`src/rtl/uart_tx_arbiter.sv`:
```
// Packet-aware round-robin arbiter sharing one UART transmitter between two byte streams.
// An owner keeps the transmitter until a last byte, a burst limit, or an idle timeout.
module uart_tx_arbiter #(
  parameter int unsigned MAX_BURST    = 16,
  parameter int unsigned LOCK_TIMEOUT = 2048
) (
  input  logic       CP,
  input  logic       RST,
  input  logic       valid0,
  input  logic       valid1,
  input  logic [7:0] data0,
  input  logic [7:0] data1,
  input  logic       last0,
  input  logic       last1,
  output logic       ready0,
  output logic       ready1,
  output logic [7:0] tx_data,
  output logic       tx_start,
  input  logic       tx_busy,
  output logic       gnt,
  output logic       busy,
  output logic       lock_drop
);

  localparam logic [7:0]  BurstMax    = 8'(MAX_BURST);
  localparam logic [15:0] TimeoutLast = 16'(LOCK_TIMEOUT - 1);

  typedef enum logic [1:0] {StIdle, StIssue, StWaitBusy, StWaitDone} state_e;

  state_e      state_q, state_d;
  logic        ptr_q, ptr_d;
  logic        locked_q, locked_d;
  logic        owner_q, owner_d;
  logic        gnt_q, gnt_d;
  logic        last_q, last_d;
  logic [7:0]  bcnt_q, bcnt_d;
  logic [15:0] tcnt_q, tcnt_d;
  logic [7:0]  tx_data_q, tx_data_d;
  logic        tx_start_q, tx_start_d;
  logic        lock_drop_q, lock_drop_d;

  logic        valid_own;
  logic        sel;

  always_ff @(posedge CP or negedge RST) begin
    if (!RST) begin
      state_q     <= StIdle;
      ptr_q       <= 1'b0;
      locked_q    <= 1'b0;
      owner_q     <= 1'b0;
      gnt_q       <= 1'b0;
      last_q      <= 1'b0;
      bcnt_q      <= 8'd0;
      tcnt_q      <= 16'd0;
      tx_data_q   <= 8'd0;
      tx_start_q  <= 1'b0;
      lock_drop_q <= 1'b0;
    end else begin
      state_q     <= state_d;
      ptr_q       <= ptr_d;
      locked_q    <= locked_d;
      owner_q     <= owner_d;
      gnt_q       <= gnt_d;
      last_q      <= last_d;
      bcnt_q      <= bcnt_d;
      tcnt_q      <= tcnt_d;
      tx_data_q   <= tx_data_d;
      tx_start_q  <= tx_start_d;
      lock_drop_q <= lock_drop_d;
    end
  end

  always_comb begin
    state_d     = state_q;
    ptr_d       = ptr_q;
    locked_d    = locked_q;
    owner_d     = owner_q;
    gnt_d       = gnt_q;
    last_d      = last_q;
    bcnt_d      = bcnt_q;
    tcnt_d      = tcnt_q;
    tx_data_d   = tx_data_q;
    tx_start_d  = 1'b0;
    lock_drop_d = 1'b0;

    valid_own = owner_q ? valid1 : valid0;
    // Pointer only breaks ties; a lone requester always wins.
    sel       = (valid0 && valid1) ? ptr_q : valid1;

    unique case (state_q)
      StIdle: begin
        if (locked_q) begin
          if (valid_own) begin
            state_d = StIssue;
            gnt_d   = owner_q;
            tcnt_d  = 16'd0;
          end else if (tcnt_q == TimeoutLast) begin
            locked_d    = 1'b0;
            bcnt_d      = 8'd0;
            tcnt_d      = 16'd0;
            ptr_d       = ~owner_q;
            lock_drop_d = 1'b1;
          end else begin
            tcnt_d = tcnt_q + 16'd1;
          end
        end else if (valid0 || valid1) begin
          state_d  = StIssue;
          locked_d = 1'b1;
          owner_d  = sel;
          gnt_d    = sel;
          bcnt_d   = 8'd0;
          tcnt_d   = 16'd0;
        end
      end
      StIssue: begin
        tx_data_d  = gnt_q ? data1 : data0;
        last_d     = gnt_q ? last1 : last0;
        tx_start_d = 1'b1;
        bcnt_d     = bcnt_q + 8'd1;
        state_d    = StWaitBusy;
      end
      StWaitBusy: begin
        if (tx_busy) state_d = StWaitDone;
      end
      StWaitDone: begin
        if (!tx_busy) begin
          state_d = StIdle;
          if (last_q || (bcnt_q == BurstMax)) begin
            locked_d = 1'b0;
            ptr_d    = ~owner_q;
            bcnt_d   = 8'd0;
          end
        end
      end
      default: state_d = StIdle;
    endcase
  end

  assign ready0    = (state_q == StIssue) && !gnt_q;
  assign ready1    = (state_q == StIssue) && gnt_q;
  assign busy      = (state_q != StIdle);
  assign gnt       = gnt_q;
  assign tx_data   = tx_data_q;
  assign tx_start  = tx_start_q;
  assign lock_drop = lock_drop_q;

endmodule

```
`config.mk`:
```
export PLATFORM = ihp-sg13g2
export DESIGN_NAME = uart_tx_arbiter
export DESIGN_NICKNAME = d
export VERILOG_FILES = /design/src/rtl/uart_tx_arbiter.sv
export SDC_FILE = /design/constraint.sdc
export NUM_CORES = 1
export LEC_CHECK = 0
export BUFFER_PORTS_ARGS = -buffer_cell sg13g2_buf_2
export CORE_ASPECT_RATIO = 1.5
export CORE_MARGIN = 20
export CORE_UTILIZATION = 56
export CTS_CLUSTER_DIAMETER = 120
export CTS_CLUSTER_SIZE = 6
export DETAILED_ROUTE_END_ITERATION = 8
export GPL_TIMING_DRIVEN = 0
export PLACE_DENSITY = 0.8
export RECOVER_POWER = 100
export SLEW_MARGIN = 20
export SYNTH_ARGS = -nofsm -noshare
export SYNTH_HDL_FRONTEND = slang
export SYNTH_SLANG_ARGS = --single-unit
```
`constraint.sdc`:
```
create_clock -name CP -period 1.6 [get_ports CP]
set_clock_uncertainty 0.05 [all_clocks]
set_input_delay 0.32 -clock CP [delete_from_list [all_inputs] [get_ports CP]]
set_output_delay 0.32 -clock CP [all_outputs]
set_load 0.005 [all_outputs]
```
-- After elaboration in Yosys (flattened, before gate mapping)
Cells that the tools add are included.
- $add $sub $neg: 2
- equal/unequal tests: 16
- mux-type cells: 42
- bitwise operators: 2
- reductions and logical operators: 18
- operator list (cell ; count):
    16-bit 2-to-1 mux ; 4
    8-bit 2-to-1 mux ; 7
    8-bit one-hot mux with 3 select lines ; 1
    1-bit 2-to-1 mux ; 22
    16-bit by 1-bit adder with 16-bit output, second input constant ; 1
    16-bit by 11-bit == test with 1-bit output, second input constant ; 1
    2-bit != test, second input constant ; 6
    3-bit != test, second input constant ; 4
    6-bit AND reduction ; 2
    2-bit 2-to-1 mux ; 5
    3-bit AND reduction ; 3
    8-bit by 1-bit adder with 8-bit output, second input constant ; 1
    8-bit by 5-bit == test with 1-bit output, second input constant ; 1
    2-bit one-hot mux with 4 select lines ; 1
    2-bit nonzero test ; 3
    2-bit == test, second input constant ; 2
    1-bit one-hot mux with 2 select lines ; 2
    4-bit AND reduction ; 1
    1-bit logical AND ; 3
    3-bit nonzero test ; 1
    2-bit by 1-bit == test with 1-bit output, second input constant ; 1
    2-bit zero test ; 1
    1-bit logical OR ; 2
    2-bit by 1-bit != test with 1-bit output, second input constant ; 1
    3 further kinds ; 4
- register bits after elaboration: 41
- word-level logic and storage cells: 91

-- Longest topological paths before layout
- depth after elaboration: 5
- depth in mapped cells: 7
- depth with buffers taken out: 6

-- Least setup slack after synthesis
No wires, ideal clock.
- path kind: flip-flop to flip-flop
- start: register tcnt_q[12]
- end: register ptr_q
- library setup time: 0.122 ns
- arrival: 1.055 ns
- required time: 1.428 ns
- path slack: 0.373 ns
- stages on the path, launching flop included: 6
- path buffers: 0
- clock period less this slack: 1.227 ns
- cell sequence: dfrbpq_1 > or4_1 > nor4_2 > nand4_1 > a21oi_1 > mux2_1
- longest elaborated chain between the ends: 3
- ends and longest elaborated chain (item ; RTL line ; source):
    from (decl) ; 37 ; logic [15:0] tcnt_q, tcnt_d;
    from (signal assigned) ; 66 ; tcnt_q <= tcnt_d;
    16-bit by 11-bit == test with 1-bit output ; 97 ; end else if (tcnt_q == TimeoutLast) begin
    2-bit != test (no line) ; - ;
    6-bit AND reduction (no line) ; - ;
    to (signal assigned) ; 60 ; ptr_q <= ptr_d;
    to (decl) ; 31 ; logic ptr_q, ptr_d;
No other way between the ends.
A chain may end at the register's enable or synchronous reset.

-- Final worst setup path
- start: register locked_q
- end: register ptr_q
- longest elaborated chain between the ends: 2
- ends and longest elaborated chain (item ; RTL line ; source):
    from (decl) ; 32 ; logic locked_q, locked_d;
    from (signal assigned) ; 61 ; locked_q <= locked_d;
    2-bit != test (no line) ; - ;
    6-bit AND reduction (no line) ; - ;
No other way between the ends.

==> impl_metrics.json <==
{
  "status": "finished clean",
  "nets": 324,
  "drt_wl_total_microns": 7100,
  "wl_per_cell_microns": 23.2,
  "hold_violations": 0,
  "nWellTaps": 0,
  "r2r-end": "ptr_q$_DFFE_PN0P_",
  "hold_path_end": "state_q[0]$_DFFE_PN0P_",
  "drc": 0,
  "areaGrowthSynthToFinish_pct": 14.8,
  "netlist_top_cells_count": "dfrbpq_1, nor2_1, a21oi_1",
  "die_w_microns": 108,
  "die_h_microns": 142,
  "crit_arrival_ns": 1.53,
  "p_leak_uw": 0.154,
  "syn-cell-area_sq_mm": 0.00388,
  "htreeDepth": 3,
  "rr_worst_depth": 7,
  "r2r_slack_ns": 0.14,
  "hp-start": "tx_busy",
  "yosysMostFrequentCell": "dfrbpq_1",
  "power_density_mw_per_mm2": 712,
  "gp_congestion": 0.483,
  "multi_input_area_sq_mm": 0.00173,
  "rows": 26,
  "fmax_mhz": 683,
  "cts.sinks": 41,
  "synthTopCellsByArea": "dfrbpq_1, a21oi_1, nor2_1",
  "fill_cells": 354,
  "grt_pass1_vias": 1813,
  "drive_above_1_share_pct": 13.1,
  "path_class": "reg2reg",
  "cp.required_ns": 1.66,
  "yosysWarnings": 1,
  "tritoncts": "built",
  "diodes": 0,
  "period_share_pct": 91.5,
  "start_util_pct": 58.3,
  "syn_avg_cell_area_sq_um": 16.2,
  "ir_drop_mv": 4.91,
  "fanout_violations": 0,
  "critPathCaptureType": "register",
  "track_usage_pct": 6.98,
  "grt_setup_unrepaired": "false",
  "grt-ovfl-total": 0,
  "drt_iter0_drc": 97,
  "ys.flop_type": "dfrbpq_1",
  "tightestPinTransition_ns": 0.368,
  "crit_fanout": 8,
  "cts_hold_buf": 0,
  "setup_tns_ns": 0,
  "timing.slew.headroom_pct": 85.3,
  "fp.dieArea_sq_mm": 0.0153,
  "netlist_instances": 240,
  "final_util_pct": 67.0,
  "cts-root-buf": "buf_4",
  "hp-class": "in2reg",
  "numCtsBuffers": 9,
  "antenna_left": 0,
  "cts.clk_slew.worst_paths_ns": 0.04,
  "ys_ff_latch": 41,
  "grt_pass1_wl_microns": 11400,
  "num_vias": 1898,
  "grt_antenna_before_repair": 0,
  "ys_seq_area_share_pct": 51.8,
  "rr_startpoint": "locked_q$_DFFE_PN0P_",
  "synth_cell_type_count": 31,
  "postCtsSetupBuffers": 0,
  "crit_path_start_kind": "register",
  "clockBufferDepth": 2,
  "port_buffers": 36,
  "io_pins": 37,
  "grt_max_degree": 9,
  "slew_violations": 0,
  "viasPerCell": 6.20,
  "yosys.area.top_type": "dfrbpq_1",
  "syn-num-nets": 263,
  "worstSkewPairLatency_ns": 0.23,
  "coreArea_sq_mm": 0.00665,
  "max_cap_viol_count": 0,
  "ff_latch_area_sq_mm": 0.00201,
  "firstDrtPassIters": 4,
  "hpwl_microns": 5530,
  "synth_top_area_share_pct": 51.8,
  "fin_crit_ns": 1.46,
  "hold_path_depth": 2,
  "setup_viol": 0
}
## metrics by stage
step	area, sq um	hold slack [ns]	power (uW)	instances	worst slack, ns
final	4460	0.254	3170	306	0.136
after detailed placement	4310	0.244	2760	290	0.112
after global routing	4460	0.230	3360	306	0.0106
after CTS	4480	0.241	3220	306	0.0723
after floorplan	3880	0.227	2440	240	0.373
after global placement	4210	0.241	2700	276	0.105
## cells in the final DEF (no fill, tap or decap), types with 7 or more instances in the layout
master	count
nand2_1	11
nand3_1	8
nor2b_1	12
buf_1	33
nand2b_1	7
dfrbpq_1	41
buf_4	9
xor2_1	11
inv_1	22
nor2_1	35
a21oi_1	30
buf_2	23
o21ai_1	18
## cells by family after synthesis
group | share of synthesized area [%]
buffers and inverters | 3.88
AND/OR/NAND/NOR | 24.8
AO/OA/AOI/OAI | 13.4
XOR/XNOR | 5.24
multiplexers | 0.935
flip-flops | 51.8
## area by class of cell
class | instances | share of cell area [%]
buffer | 7 | 1.51
clock buffer | 9 | 2.93
clock inverter | 7 | 0.855
inverter | 15 | 1.83
multi-input combinational | 177 | 38.7
sequential | 41 | 45.1
timing repair buffer | 50 | 9.08
## where the power goes
part           internal, uW  switching (uW)
registers              1790             149
logic                   336             443
clock network           220             235
## how the worst max path moves through the flow
stage                           startpoint  cells after the start  slack [ns]                     to
floorplan           tcnt_q[12]$_DFFE_PN0P_                      5        0.37      ptr_q$_DFFE_PN0P_
global placement                    valid1                      6        0.10      ptr_q$_DFFE_PN0P_
detailed placement                  valid1                      7        0.11  tcnt_q[4]$_DFFE_PN0P_
CTS                 state_q[0]$_DFFE_PN0P_                      5        0.07                 ready0
global route        state_q[1]$_DFFE_PN0P_                      6        0.01  tcnt_q[5]$_DFFE_PN0P_
finish                locked_q$_DFFE_PN0P_                      7        0.14      ptr_q$_DFFE_PN0P_
## metal layers
layer	share of wire (%)	up-vias	wire, microns	global-route usage (%)
Metal5	0.42	-	30	0
Metal2	60	847	4240	19.9
Metal1	-	977	-	-
Metal3	36	68	2590	9.03
Metal4	3.5	6	247	0.220
## critical path, stage by stage (launching register included)
cell and delay (ns):
dfrbpq_1 0.19, buf_8 0.07, buf_1 0.15, inv_1 0.09, nor4_2 0.23, nand4_1 0.26
a21oi_1 0.14, mux2_1 0.17
## state kept, by name, summed over array words and instances (netlist names)
name	count
lock_drop	1
ptr_q	1
tx_data	8
owner_q	1
tx_start	1
tcnt_q	16
last_q	1
bcnt_q	8
state_q	2
gnt	1
locked_q	1
## repair_timing
| item | in CTS | in global routing |
|---|---|---|
| pin swaps | 0 | 0 |
| gates cloned | 0 | 0 |
| setup endpoints to repair | 1 | 1 |
| resized for setup | 1 | 1 |
Power figures use the tool's default switching activity.
